==> config.mk <==
export PLATFORM = ihp-sg13g2
export DESIGN_NAME = led_pattern_gen
export DESIGN_NICKNAME = d
export VERILOG_FILES = /design/src/rtl/led_pattern_gen.sv
export SDC_FILE = /design/constraint.sdc
export NUM_CORES = 1
export LEC_CHECK = 0
export BUFFER_PORTS_ARGS = -buffer_cell sg13g2_buf_2
export CORE_AREA = 20 20 131 134
export DETAILED_ROUTE_END_ITERATION = 10
export DIE_AREA = 0 0 151 154
export GPL_ROUTABILITY_DRIVEN = 1
export PLACE_DENSITY = 0.66
export SYNTH_ARGS = -nofsm -noshare
export SYNTH_HDL_FRONTEND = slang
export SYNTH_SLANG_ARGS = --single-unit
==> constraint.sdc <==
create_clock -name clk -period 1.9 [get_ports clk]
set_input_delay 0.19 -clock clk [delete_from_list [all_inputs] [get_ports clk]]
set_output_delay 0.19 -clock clk [all_outputs]
set_load 0.03 [all_outputs]
==> src/rtl/led_pattern_gen.sv <==
// LED pattern generator: a prescaler derives a step tick that advances an
// NB_LEDS-wide pattern in flash, rotate-left, rotate-right or ping-pong mode.
module led_pattern_gen #(
    parameter int NB_LEDS  = 4,
    parameter int NB_COUNT = 32,
    parameter int LIMIT0   = 25_000_000,
    parameter int LIMIT1   = 12_500_000,
    parameter int LIMIT2   = 6_250_000,
    parameter int LIMIT3   = 3_125_000
) (
    input  logic               clk,
    input  logic               i_ck_rst,
    input  logic               i_enable,
    input  logic [1:0]         i_mode,
    input  logic [1:0]         i_speed,
    output logic [NB_LEDS-1:0] o_led,
    output logic               o_tick
);

    localparam logic [1:0] MODE_FLASH = 2'b00;
    localparam logic [1:0] MODE_ROT_L = 2'b01;
    localparam logic [1:0] MODE_ROT_R = 2'b10;
    localparam logic [1:0] MODE_PING  = 2'b11;

    localparam logic DIR_LEFT  = 1'b0;
    localparam logic DIR_RIGHT = 1'b1;

    localparam logic [NB_COUNT-1:0] LIM0_M1    = NB_COUNT'(LIMIT0 - 1);
    localparam logic [NB_COUNT-1:0] LIM1_M1    = NB_COUNT'(LIMIT1 - 1);
    localparam logic [NB_COUNT-1:0] LIM2_M1    = NB_COUNT'(LIMIT2 - 1);
    localparam logic [NB_COUNT-1:0] LIM3_M1    = NB_COUNT'(LIMIT3 - 1);
    localparam logic [NB_COUNT-1:0] COUNT_ZERO = {NB_COUNT{1'b0}};
    localparam logic [NB_COUNT-1:0] COUNT_ONE  = {{(NB_COUNT-1){1'b0}}, 1'b1};

    localparam logic [NB_LEDS-1:0] LED_ZERO    = {NB_LEDS{1'b0}};
    localparam logic [NB_LEDS-1:0] ONE_HOT_LSB = {{(NB_LEDS-1){1'b0}}, 1'b1};
    localparam logic [NB_LEDS-1:0] ONE_HOT_MSB = {1'b1, {(NB_LEDS-1){1'b0}}};

    function automatic logic [NB_LEDS-1:0] seed_of(input logic [1:0] mode);
        logic [NB_LEDS-1:0] seed;
        case (mode)
            MODE_FLASH: seed = LED_ZERO;
            MODE_ROT_L: seed = ONE_HOT_LSB;
            MODE_ROT_R: seed = ONE_HOT_MSB;
            MODE_PING:  seed = ONE_HOT_LSB;
            default:    seed = LED_ZERO;
        endcase
        return seed;
    endfunction

    logic [NB_COUNT-1:0] count_r;
    logic [1:0]          mode_r;
    logic                dir_r;
    logic [NB_LEDS-1:0]  led_r;
    logic                tick_r;

    logic [NB_COUNT-1:0] count_s;
    logic [1:0]          mode_s;
    logic                dir_s;
    logic [NB_LEDS-1:0]  led_s;
    logic                tick_s;
    logic [NB_COUNT-1:0] lim_m1_s;
    logic [NB_LEDS-1:0]  step_led_s;
    logic                step_dir_s;

    // State register: prescaler, stored mode, ping-pong direction and outputs.
    always_ff @(posedge clk or negedge i_ck_rst) begin
        if (!i_ck_rst) begin
            count_r <= COUNT_ZERO;
            mode_r  <= MODE_FLASH;
            dir_r   <= DIR_LEFT;
            led_r   <= LED_ZERO;
            tick_r  <= 1'b0;
        end else begin
            count_r <= count_s;
            mode_r  <= mode_s;
            dir_r   <= dir_s;
            led_r   <= led_s;
            tick_r  <= tick_s;
        end
    end

    // Terminal count for the currently selected speed.
    always_comb begin
        lim_m1_s = LIM0_M1;
        case (i_speed)
            2'b00:   lim_m1_s = LIM0_M1;
            2'b01:   lim_m1_s = LIM1_M1;
            2'b10:   lim_m1_s = LIM2_M1;
            2'b11:   lim_m1_s = LIM3_M1;
            default: lim_m1_s = LIM0_M1;
        endcase
    end

    // Pattern the LEDs would take on a step; an empty pattern reseeds.
    always_comb begin
        step_led_s = led_r;
        step_dir_s = dir_r;
        if ((mode_r != MODE_FLASH) && (led_r == LED_ZERO)) begin
            step_led_s = seed_of(mode_r);
            step_dir_s = DIR_LEFT;
        end else begin
            case (mode_r)
                MODE_FLASH: step_led_s = ~led_r;
                MODE_ROT_L: step_led_s = {led_r[NB_LEDS-2:0], led_r[NB_LEDS-1]};
                MODE_ROT_R: step_led_s = {led_r[0], led_r[NB_LEDS-1:1]};
                MODE_PING: begin
                    // Bounce off an end LED so it stays lit for one step only.
                    if ((dir_r == DIR_LEFT) && led_r[NB_LEDS-1]) begin
                        step_led_s = led_r >> 1;
                        step_dir_s = DIR_RIGHT;
                    end else if ((dir_r == DIR_RIGHT) && led_r[0]) begin
                        step_led_s = led_r << 1;
                        step_dir_s = DIR_LEFT;
                    end else if (dir_r == DIR_LEFT) begin
                        step_led_s = led_r << 1;
                        step_dir_s = DIR_LEFT;
                    end else begin
                        step_led_s = led_r >> 1;
                        step_dir_s = DIR_RIGHT;
                    end
                end
                default: step_led_s = led_r;
            endcase
        end
    end

    // Next state: a mode change outranks a coincident step.
    always_comb begin
        count_s = count_r;
        mode_s  = mode_r;
        dir_s   = dir_r;
        led_s   = led_r;
        tick_s  = 1'b0;
        if (i_mode != mode_r) begin
            mode_s  = i_mode;
            count_s = COUNT_ZERO;
            led_s   = seed_of(i_mode);
            dir_s   = DIR_LEFT;
        end else if (i_enable) begin
            if (count_r >= lim_m1_s) begin
                count_s = COUNT_ZERO;
                led_s   = step_led_s;
                dir_s   = step_dir_s;
                tick_s  = 1'b1;
            end else begin
                count_s = count_r + COUNT_ONE;
            end
        end else begin
            count_s = count_r;
        end
    end

    assign o_led  = led_r;
    assign o_tick = tick_r;

endmodule

## Word level (Yosys, flattened, before mapping)

Index checks and enable logic that the tools add are counted.

| cells by class | value |
|---|---|
| bitwise gates (word level) | 2 |
| reduce and logical (&&, ||, !) cells | 15 |
| equal/unequal tests | 10 |
| $lt $le $gt $ge | 1 |
| add/sub/neg operators | 1 |
| muxes and demuxes | 25 |

Operators by type and width:

| operator | number |
|---|---|
| case mux 32 bit (4 select lines) | 1 |
| 2-to-1 mux 32 bit | 3 |
| adder 32 x 1 -> 32 bit, second input constant | 1 |
| greater-or-equal comparator 32 bit | 1 |
| 2-to-1 mux 4 bit | 7 |
| case mux 4 bit (3 select lines) | 2 |
| case mux 4 bit (4 select lines) | 1 |
| == test 2 bit, second input constant | 6 |
| 2-to-1 mux 1 bit | 11 |
| == test 2 x 1 -> 1 bit, second input constant | 3 |
| zero test 2 bit | 3 |
| nonzero test 2 bit | 3 |
| zero test 4 bit | 1 |
| inverter 4 bit | 1 |
| OR reduction 2 bit | 2 |
| logical AND 1 bit | 3 |
| AND reduction 3 bit | 1 |
| nonzero test 3 bit | 1 |
| inequality test 2 bit | 1 |
| AND reduction 2 bit | 1 |
| inverter 1 bit | 1 |

| word-level totals | value |
|---|---|
| output and inout bits | 5 |
| register bits | 40 |

## Depth between registers and ports, before layout

Gate-level depths: netlist (run 1).

| logic depth | value |
|---|---|
| depth after elaboration | 8 |
| depth in mapped cells | 11 |

## Worst setup path before layout (run 1)

OpenSTA, ideal clock, no wires.

| timing path | value |
|---|---|
| kind | input port to flip-flop |
| start | in i_speed[1] |
| end | reg count_r[23] |
| setup time | 0.135 ns |
| stages | 9 |
| data required time | 1.765 ns |
| path slack | 0.550 ns |
| data arrival time | 1.215 ns |
| cell sequence | mux2_2 a221oi_1 o21ai_1 and3_1 buf_8 a221oi_1 buf_2 nor2_2 nor4_2 |

| between the ends | value |
|---|---|
| word-level cells in the longest chain between the ends | 6 |

RTL lines:

| what | line | source |
|---|---|---|
| from (decl) | 15 | `input logic [1:0] i_speed,` |
| == test 2 bit, or another cell as far along | 86 | `case (i_speed)` |
| case mux 32 bit (4 select lines) (*) | 86 |  |
| greater-or-equal comparator 32 bit (*) | 141 | `if (count_r >= lim_m1_s) begin` |
| 2-to-1 mux 32 bit (*) | 141 |  |
| 2-to-1 mux 32 bit (*) | 140 | `end else if (i_enable) begin` |
| 2-to-1 mux 32 bit (*) | 135 | `if (i_mode != mode_r) begin` |
| to (signal assigned) | 75 | `count_r <= count_s;` |
| to (decl) | 51 | `logic [NB_COUNT-1:0] count_r;` |

Mark *: on every way between the ends. The rest lies on a longest branch, timed or not. The select of a mux whose other input is x is not followed.
A chain may end at the register's enable or synchronous reset.

## Worst setup path in the final report (run 1)

| timing path | value |
|---|---|
| start | reg count_r[0] |
| end | reg count_r[24] |

| between the ends | value |
|---|---|
| word-level cells in the longest chain between the ends | 4 |

RTL lines:

| what | line |
|---|---|
| adder 32 x 1 -> 32 bit / greater-or-equal comparator 32 bit (equally long branches) | 147, 141 |
| 2-to-1 mux 32 bit (*) | 141 |
| 2-to-1 mux 32 bit (*) | 140 |
| 2-to-1 mux 32 bit (*) | 135 |

Marks and branches as above.

==> results.cfg, run 1 <==
[yosys]
synth_comb_area_leader = simple AND/OR/NAND/NOR gates
synth_cell_types = 35
synth-seq-area-share = 0.338
synth_warnings = 1
synth-simple-area-share = 0.315
synth_mux_area_frac = 0.0121
syn_area_um2 = 4790
avgSynthCellArea_um2 = 13.8
synth_fp_nets = 354
yosys_register_bits = 33
synth_top_flop_cell = dfrbpq_1
synthXorXnorAreaFrac = 0.0303
synth-compound-area-share = 0.213
synthCells = 347

[power_and_ir_drop]
peakVddDrop_mv = 2.72
power.density_nw_per_um2 = 291
p_leak_nw = 457

[timing]
slew_violations = 0
setup_viol_count_final = 0
worst_pin_slew_ps = 419
final_hold_viol_count = 0
max_freq_mhz = 601
fanout_violations = 0
finalCritPeriodShare = 0.876
post-route-min-period_ps = 1660
max-slew-margin-rel = 0.833
rsz0062_at_grt = false
totalNegativeSetupSlack_ps = 0
worst_clock_skew_ps = 6.56

[clock_network]
cts.clk_slew.worst_paths_ps = 40
cts_root_buffer = buf_4
cts_resized = 0
htreeDepth = 3
cts.sinks = 33
cts_setup_buffers = 0
cts_made_buffers = 9
hold_buffers = 0
clockBufferDepth = 2
cts_tree = done
clkLatencyLatePin_ps = 230

[route]
wl_per_cell_um = 24.4
initialDrtViolationCount = 180
drc = 0
wl_metal2_um = 4480
vias_per_cell = 6.90
wl_metal4_um = 567
num_vias = 2627
wl_metal3_um = 4220
wirelength_um = 9300
dr.pass1.iters = 4
ant_nets = 0

[worst_setup_path]
reg2regPathDepth = 7
r2r_slack_ps = 240
path_class = flip-flop to flip-flop
reg2reg_from = count_r[0]$_DFFE_PN0P_
crit_fanout = 7
crit_path_end_kind = flip-flop
critPathLaunchType = flip-flop
crit_required_ps = 2000
critPathArrivalTime_ps = 1760
rr_endpoint = count_r[24]$_DFFE_PN0P_

[global_routing]
grt_max_degree = 9
antenna_found_initial = 0
grt_pass1_vias = 2479
grt_util_all_layers = 0.0559
grt_pass1_wl_um = 14900
grt_remaining_overflow = 0

[die]
dieArea_um2 = 23300
rows = 29
nWellTaps = 0
core-area_um2 = 12100
ios = 12
die_w_um = 151
start_util = 0.396
chipHeight_um = 154

[layout]
fin_nets = 383
syn2layout_area_growth_pct = 3.49
fin_cells = 381
antenna_cells = 0
drive_above_1_share = 0.0814

[min_path]
hold_path_end = mode_r[0]$_DFFE_PN0P_
hold_class = primary input to flip-flop
worstHoldPathCells = 1
hold_start = i_mode[0]

[status]
status = completed

[place]
place.gp.congestion = 0.494
port_buffers = 11
dp_hpwl_um = 7010
place_inst = 365

[flow_run]
maxCapViolations = 0
-- state kept, by name, indices dropped and copies added, names as in the netlist --
name     flops
o_led        4
o_tick       1
mode_r       2
count_r     25
dir_r        1
-- cells in the final DEF, fill, tap and decap left out, types with 8 or more instances in the layout --
cell	n
a21o_1	12
a21oi_1	21
a221oi_1	18
and2_1	10
buf_1	29
buf_2	12
buf_4	10
dfrbpq_1	33
inv_1	26
nand2_1	38
nand2b_1	12
nand3_1	15
nor2_1	22
nor3_1	21
o21ai_1	41
xnor2_1	8
-- cell type report --
cell class | count | area [um2]
Sequential cell | 33 | 1620
Timing Repair Buffer | 42 | 334
Clock inverter | 7 | 38.1
Clock buffer | 9 | 131
Multi-Input combinational cell | 271 | 2730
Fill cell | 786 | 7150
Inverter | 19 | 103
-- metal layers --
layer | GRT usage | part of all wire | up-vias
Metal5 | 0 | 0.0031 | -
Metal4 | 0.000584 | 0.061 | 5
Metal3 | 0.0973 | 0.45 | 111
Metal2 | 0.128 | 0.48 | 1172
Metal1 | - | - | 1339
-- critical path: stages, from the launching register on --
cell and delay [ps]:
dfrbpq_1 250, and4_1 230, nand3_1 290, nor4_2 280, nand4_1 200, nor3_1 120
o21ai_1 80, o21ai_1 80
-- kinds of logic (layout without fill, tap and decap cells) --
logic type | after synthesis | in the layout
AND/OR/NAND/NOR | 162 | 162
AO/OA/AOI/OAI | 96 | 96
flip-flops | 33 | 33
XOR/XNOR | 10 | 10
buffers and inverters | 43 | 77
multiplexers | 3 | 3
-- through the flow --
step	hold WS, ps	util	cell area (um2)	worst slack, ps	power (mW)
CTS	54.6	0.409	4950	253	1.45
finish	69.7	0.409	4950	235	1.44
floorplan	273	-	4790	550	1.05
detailed placement	302	0.395	4780	172	1.08
global placement	301	0.395	4780	169	1.08
global route	38.7	0.409	4950	101	1.50
-- cell usage after synthesis (4+ instances only) --
cell,count,area (um2)
a21o_1,12,152
a21oi_1,21,191
a221oi_1,18,261
a22oi_1,4,43.4
and2_1,10,90.7
and3_1,4,50.8
and4_1,6,87.1
buf_1,14,102
buf_2,4,36.3
dfrbpq_1,33,1620
inv_1,19,103
nand2_1,38,276
nand2b_1,12,109
nand3_1,15,136
nand4_1,7,76.2
nor2_1,22,160
nor3_1,21,191
nor4_1,5,54.4
o21ai_1,41,372
or2_1,7,63.5
xnor2_1,8,116
-- power breakdown --
part / total [mW] / switching [mW] / internal [mW]
registers: 0.956 / 0.00957 / 0.946
clock network: 0.367 / 0.183 / 0.184
logic: 0.117 / 0.0811 / 0.0363
-- how the worst max path moves through the flow --
stage                                   end                   start  slack [ps]  cells after the start
global placement     count_r[9]$_DFFE_PN0P_              i_speed[1]         170                      8
finish              count_r[24]$_DFFE_PN0P_  count_r[0]$_DFFE_PN0P_         240                      7
global route        count_r[24]$_DFFE_PN0P_  count_r[0]$_DFFE_PN0P_         100                      7
CTS                 count_r[24]$_DFFE_PN0P_  count_r[0]$_DFFE_PN0P_         250                      7
detailed placement   count_r[9]$_DFFE_PN0P_              i_speed[1]         170                      8
floorplan           count_r[23]$_DFFE_PN0P_              i_speed[1]         550                      9
No activity file was read; power rests on OpenSTA's default activity.
==> inputs of run 2 (changes only) <==
--- a/config.mk
+++ b/config.mk
@@ -6,11 +6,11 @@
 export NUM_CORES = 1
 export LEC_CHECK = 0
 export BUFFER_PORTS_ARGS = -buffer_cell sg13g2_buf_2
-export CORE_AREA = 20 20 131 134
+export CORE_AREA = 20 20 125 128
 export DETAILED_ROUTE_END_ITERATION = 10
-export DIE_AREA = 0 0 151 154
+export DIE_AREA = 0 0 145 148
 export GPL_ROUTABILITY_DRIVEN = 1
-export PLACE_DENSITY = 0.66
+export PLACE_DENSITY = 0.71
 export SYNTH_ARGS = -nofsm -noshare
 export SYNTH_HDL_FRONTEND = slang
 export SYNTH_SLANG_ARGS = --single-unit
==> run 2 against run 1 <==
Cell area is 0.18% lower. Non-clock buffer count stayed put. Combinational power hardly changed. Sequential share of layout area is 0.060 points higher. Utilization is 5.4 points higher. Worst hold slack better by 0.95 ps. Sequential power hardly changed. Maximum frequency is 0.63% higher. First-iteration DRC count is 33% higher. Critical path depth stayed put.
==> results.cfg, run 2 (synthesis gave the netlist of run 1 again) <==
[clock_network]
cts.sinks = 33
cts.clk_slew.worst_paths_ps = 40
hold_buffers = 0
cts_setup_buffers = 0
cts_root_buffer = buf_4
cts_resized = 0
cts_made_buffers = 9
clockBufferDepth = 2
htreeDepth = 3
clkLatencyLatePin_ps = 230
cts_tree = done

[route]
initialDrtViolationCount = 240
vias_per_cell = 6.88
dr.pass1.iters = 4
wl_per_cell_um = 24.2
drc = 0
wirelength_um = 9200
num_vias = 2622
ant_nets = 0

[global_routing]
antenna_found_initial = 0
grt_pass1_wl_um = 15300
grt_use_metal2 = 0.153
grt_most_used_layer = Metal2
grt_pass1_vias = 2573
grt_util_all_layers = 0.0605
grt_remaining_overflow = 0
use_metal4 = 0.00241
use_metal3 = 0.0945
grt_max_degree = 9

[timing]
final_hold_viol_count = 0
setup_viol_count_final = 0
totalNegativeSetupSlack_ps = 0
fanout_violations = 0
post-route-min-period_ps = 1650
slew_violations = 0
max_freq_mhz = 605
worst_pin_slew_ps = 448
rsz0062_at_grt = false
max-slew-margin-rel = 0.821
finalCritPeriodShare = 0.871
worst_clock_skew_ps = 4.98

[die]
ios = 12
nWellTaps = 0
die_w_um = 145
core-area_um2 = 10700
chipHeight_um = 148
start_util = 0.448
dieArea_um2 = 21500
rows = 27

[layout]
antenna_cells = 0
final_cell_mix = o21ai_1, nand2_1, dfrbpq_1
fin_nets = 383
drive_above_1_share = 0.0761
top_register = count_r
largest_register_ffs = 25
syn2layout_area_growth_pct = 3.30
fin_util = 0.463
layout_commonest_cell = o21ai_1

[worst_setup_path]
crit_fanout = 7
critPathArrivalTime_ps = 1750
crit_path_end_kind = flip-flop
path_class = flip-flop to flip-flop
critPathLaunchType = flip-flop
crit_required_ps = 2000

[place]
port_buffers = 11
dp_hpwl_um = 6940
place.gp.congestion = 0.490

[status]
status = completed

[power_and_ir_drop]
peakVddDrop_mv = 5.55
p_leak_nw = 371
power.density_nw_per_um2 = 291

[min_path]
hold_class = primary input to flip-flop

[flow_run]
maxCapViolations = 0
## run 2: cell count changes in the layout (fill, tap and decap cells not counted)
cell	delta
buf_4	-1
buf_1	+2
buf_2	-1
## run 2: worst paths after layout
| kind | cells after the start | start | to | slack, ps |
|---|---|---|---|---|
| worst max-delay path | 7 | count_r[0]$_DFFE_PN0P_ | count_r[9]$_DFFE_PN0P_ | 250 |
| worst min-delay path | 1 | i_mode[0] | mode_r[0]$_DFFE_PN0P_ | 70 |
| worst max register to register | 7 | count_r[0]$_DFFE_PN0P_ | count_r[9]$_DFFE_PN0P_ | 250 |
| worst min register to register | 2 | count_r[2]$_DFFE_PN0P_ | count_r[2]$_DFFE_PN0P_ | 330 |
| max in group asynchronous | 3 | i_ck_rst | count_r[12]$_DFFE_PN0P_ | 1230 |
| min in group asynchronous | 1 | i_ck_rst | mode_r[1]$_DFFE_PN0P_ | 190 |
## run 2: area by class of cell
cell class / count / area (um2)
clock buffer: 9 / 131
clock inverter: 7 / 38.1
fill: 667 / 5740
inverter: 19 / 103
multi-input combinational: 271 / 2730
sequential: 33 / 1620
timing repair buffer: 42 / 325
## run 2: metal layers
layer	part of all wire	routed length, um
Metal5	0.0016	15
Metal4	0.049	454
Metal3	0.44	4090
Metal2	0.50	4640
## run 2: worst max-delay path, stage by stage (launching register included)
cell	delay (ps)
dfrbpq_1	230
and3_1	170
a21oi_1	100
a221oi_1	60
or4_1	280
a221oi_1	420
o21ai_1	150
a21oi_1	110
## run 2: per-stage QoR
stage | setup WS (ps) | hold WS [ps] | cell area (um2) | cells | total power [mW]
floorplan | 550 | 273 | 4790 | 347 | 1.05
global placement | 159 | 300 | 4780 | 365 | 1.08
detailed placement | 118 | 303 | 4780 | 365 | 1.08
CTS | 253 | 60.8 | 4940 | 381 | 1.45
global route | 84.8 | 50.3 | 4940 | 381 | 1.49
finish | 246 | 70.7 | 4940 | 381 | 1.44
## run 2: report_power, final
group          switching, mW  internal (mW)  total (mW)
logic                 0.0803         0.0363       0.117
registers             0.0106          0.946       0.957
clock network          0.181          0.184       0.366
total                  0.272           1.17        1.44
==> inputs of run 3 (changes only) <==
--- a/config.mk
+++ b/config.mk
@@ -11,6 +11,7 @@
 export DIE_AREA = 0 0 145 148
 export GPL_ROUTABILITY_DRIVEN = 1
 export PLACE_DENSITY = 0.71
+export RECOVER_POWER = 100
 export SYNTH_ARGS = -nofsm -noshare
 export SYNTH_HDL_FRONTEND = slang
 export SYNTH_SLANG_ARGS = --single-unit
==> run 3 against run 2 <==
Routed wire length is 0.37% lower. Die area unchanged. Via count rose by 0.15%. Cell area decreased by 0.37%. Sequential cell count stayed put. Power is 0.33% lower. Sequential power about the same. Utilization down 0.17 points. Sequential share of layout area rose by 0.12 points. Critical path depth stayed put. Largest cell class unchanged. Largest power group unchanged.
==> results.cfg, run 3 (synthesis gave the netlist of run 1 again) <==
[layout]
layout_commonest_cell = o21ai_1
top_register = count_r
fin_util = 0.461
stdcell_area_um2 = 4930
syn2layout_area_growth_pct = 2.92
fin_cells = 381
largest_register_ffs = 25
final_cell_mix = o21ai_1, buf_1, nand2_1
fin_nets = 383
drive_above_1_share = 0.0525
antenna_cells = 0

[power_and_ir_drop]
power.density_nw_per_um2 = 291
p_leak_nw = 371
report.power.total_mw = 1.43
peakVddDrop_mv = 4.68

[clock_network]
cts.sinks = 33
cts_tree = done
cts_setup_buffers = 0
hold_buffers = 0
htreeDepth = 3
cts_resized = 0
clockBufferDepth = 2
clkLatencyLatePin_ps = 220
cts_root_buffer = buf_4
cts.clk_slew.worst_paths_ps = 40
cts_made_buffers = 9

[worst_setup_path]
cp_slowest_cell = a221oi_1
crit_fanout = 7
critPathArrivalTime_ps = 1750
crit_path_end_kind = flip-flop
crit_chain = and3_1, a21oi_1, a221oi_1, or4_1, a221oi_1, o21ai_1, a21oi_1
path_class = flip-flop to flip-flop
critPathLaunchType = flip-flop
crit_required_ps = 2000
cp_slowest_stage_delay_ps = 420
r2r_slack_ps = 240

[global_routing]
grt_max_degree = 9
grt_remaining_overflow = 0
antenna_found_initial = 0
use_metal3 = 0.0945
grt_pass1_wl_um = 15300
grt_use_metal2 = 0.153
grt_most_used_layer = Metal2
grt_util_all_layers = 0.0605
use_metal4 = 0.00241
grt_pass1_vias = 2573

[timing]
post-route-min-period_ps = 1660
setup_viol_count_final = 0
setup_ws_ps = 244
max-slew-margin-rel = 0.822
worst_pin_slew_ps = 447
rsz0062_at_grt = false
holdWs_ps = 83.0
totalNegativeSetupSlack_ps = 0
worst_clock_skew_ps = 4.52
slew_violations = 0
max_freq_mhz = 604
final_hold_viol_count = 0
finalCritPeriodShare = 0.871
fanout_violations = 0

[place]
place.gp.congestion = 0.490
place_inst = 365
port_buffers = 11
dp_slack_ps = 118
dp_hpwl_um = 6940
place_area_um2 = 4780

[die]
core-area_um2 = 10700
nWellTaps = 0
dieArea_um2 = 21500
rows = 27
ios = 12
start_util = 0.448
chipHeight_um = 148
die_w_um = 145

[route]
wl_per_cell_um = 24.1
dr.pass1.iters = 4
drc = 0
wirelength_um = 9170
ant_nets = 0
vias_per_cell = 6.89
num_vias = 2626
initialDrtViolationCount = 228

[status]
status = completed

[min_path]
hold_class = primary input to flip-flop

[flow_run]
maxCapViolations = 0
## run 3: worst paths after layout
path	startpoint	endpoint	cells after the start
max in group asynchronous	i_ck_rst	count_r[12]$_DFFE_PN0P_	3
min in group asynchronous	i_ck_rst	mode_r[1]$_DFFE_PN0P_	1
min reg2reg	count_r[2]$_DFFE_PN0P_	count_r[2]$_DFFE_PN0P_	2
max reg2reg	count_r[0]$_DFFE_PN0P_	count_r[9]$_DFFE_PN0P_	7
max	count_r[0]$_DFFE_PN0P_	count_r[9]$_DFFE_PN0P_	7
min	i_mode[0]	mode_r[0]$_DFFE_PN0P_	1
## run 3: layout make-up
type,instances,area [um2]
multi-input cells,271,2730
clock buffers,9,131
clock inverters,7,38.1
repair buffers,42,310
inverters,19,103
fillers,673,5750
flip-flops and latches,33,1620
## run 3: per-layer routing
metal | routed length (um) | up-vias | part of all wire
Metal5 | 11 | - | 0.0012
Metal4 | 514 | 2 | 0.056
Metal3 | 4130 | 95 | 0.45
Metal2 | 4520 | 1195 | 0.49
Metal1 | - | 1334 | -
## run 3: where the power goes
part	total, mW	switching, mW	internal [mW]
Clock	0.364	0.179	0.184
Combinational	0.114	0.0797	0.0347
Sequential	0.957	0.0103	0.946
## run 3: critical path: cells and delay by family (launching register included)
kind | cells | cell delay, ps
AOI/OAI and AO/OA | 5 | 840
DFF | 1 | 230
and+or+nand+nor | 2 | 450
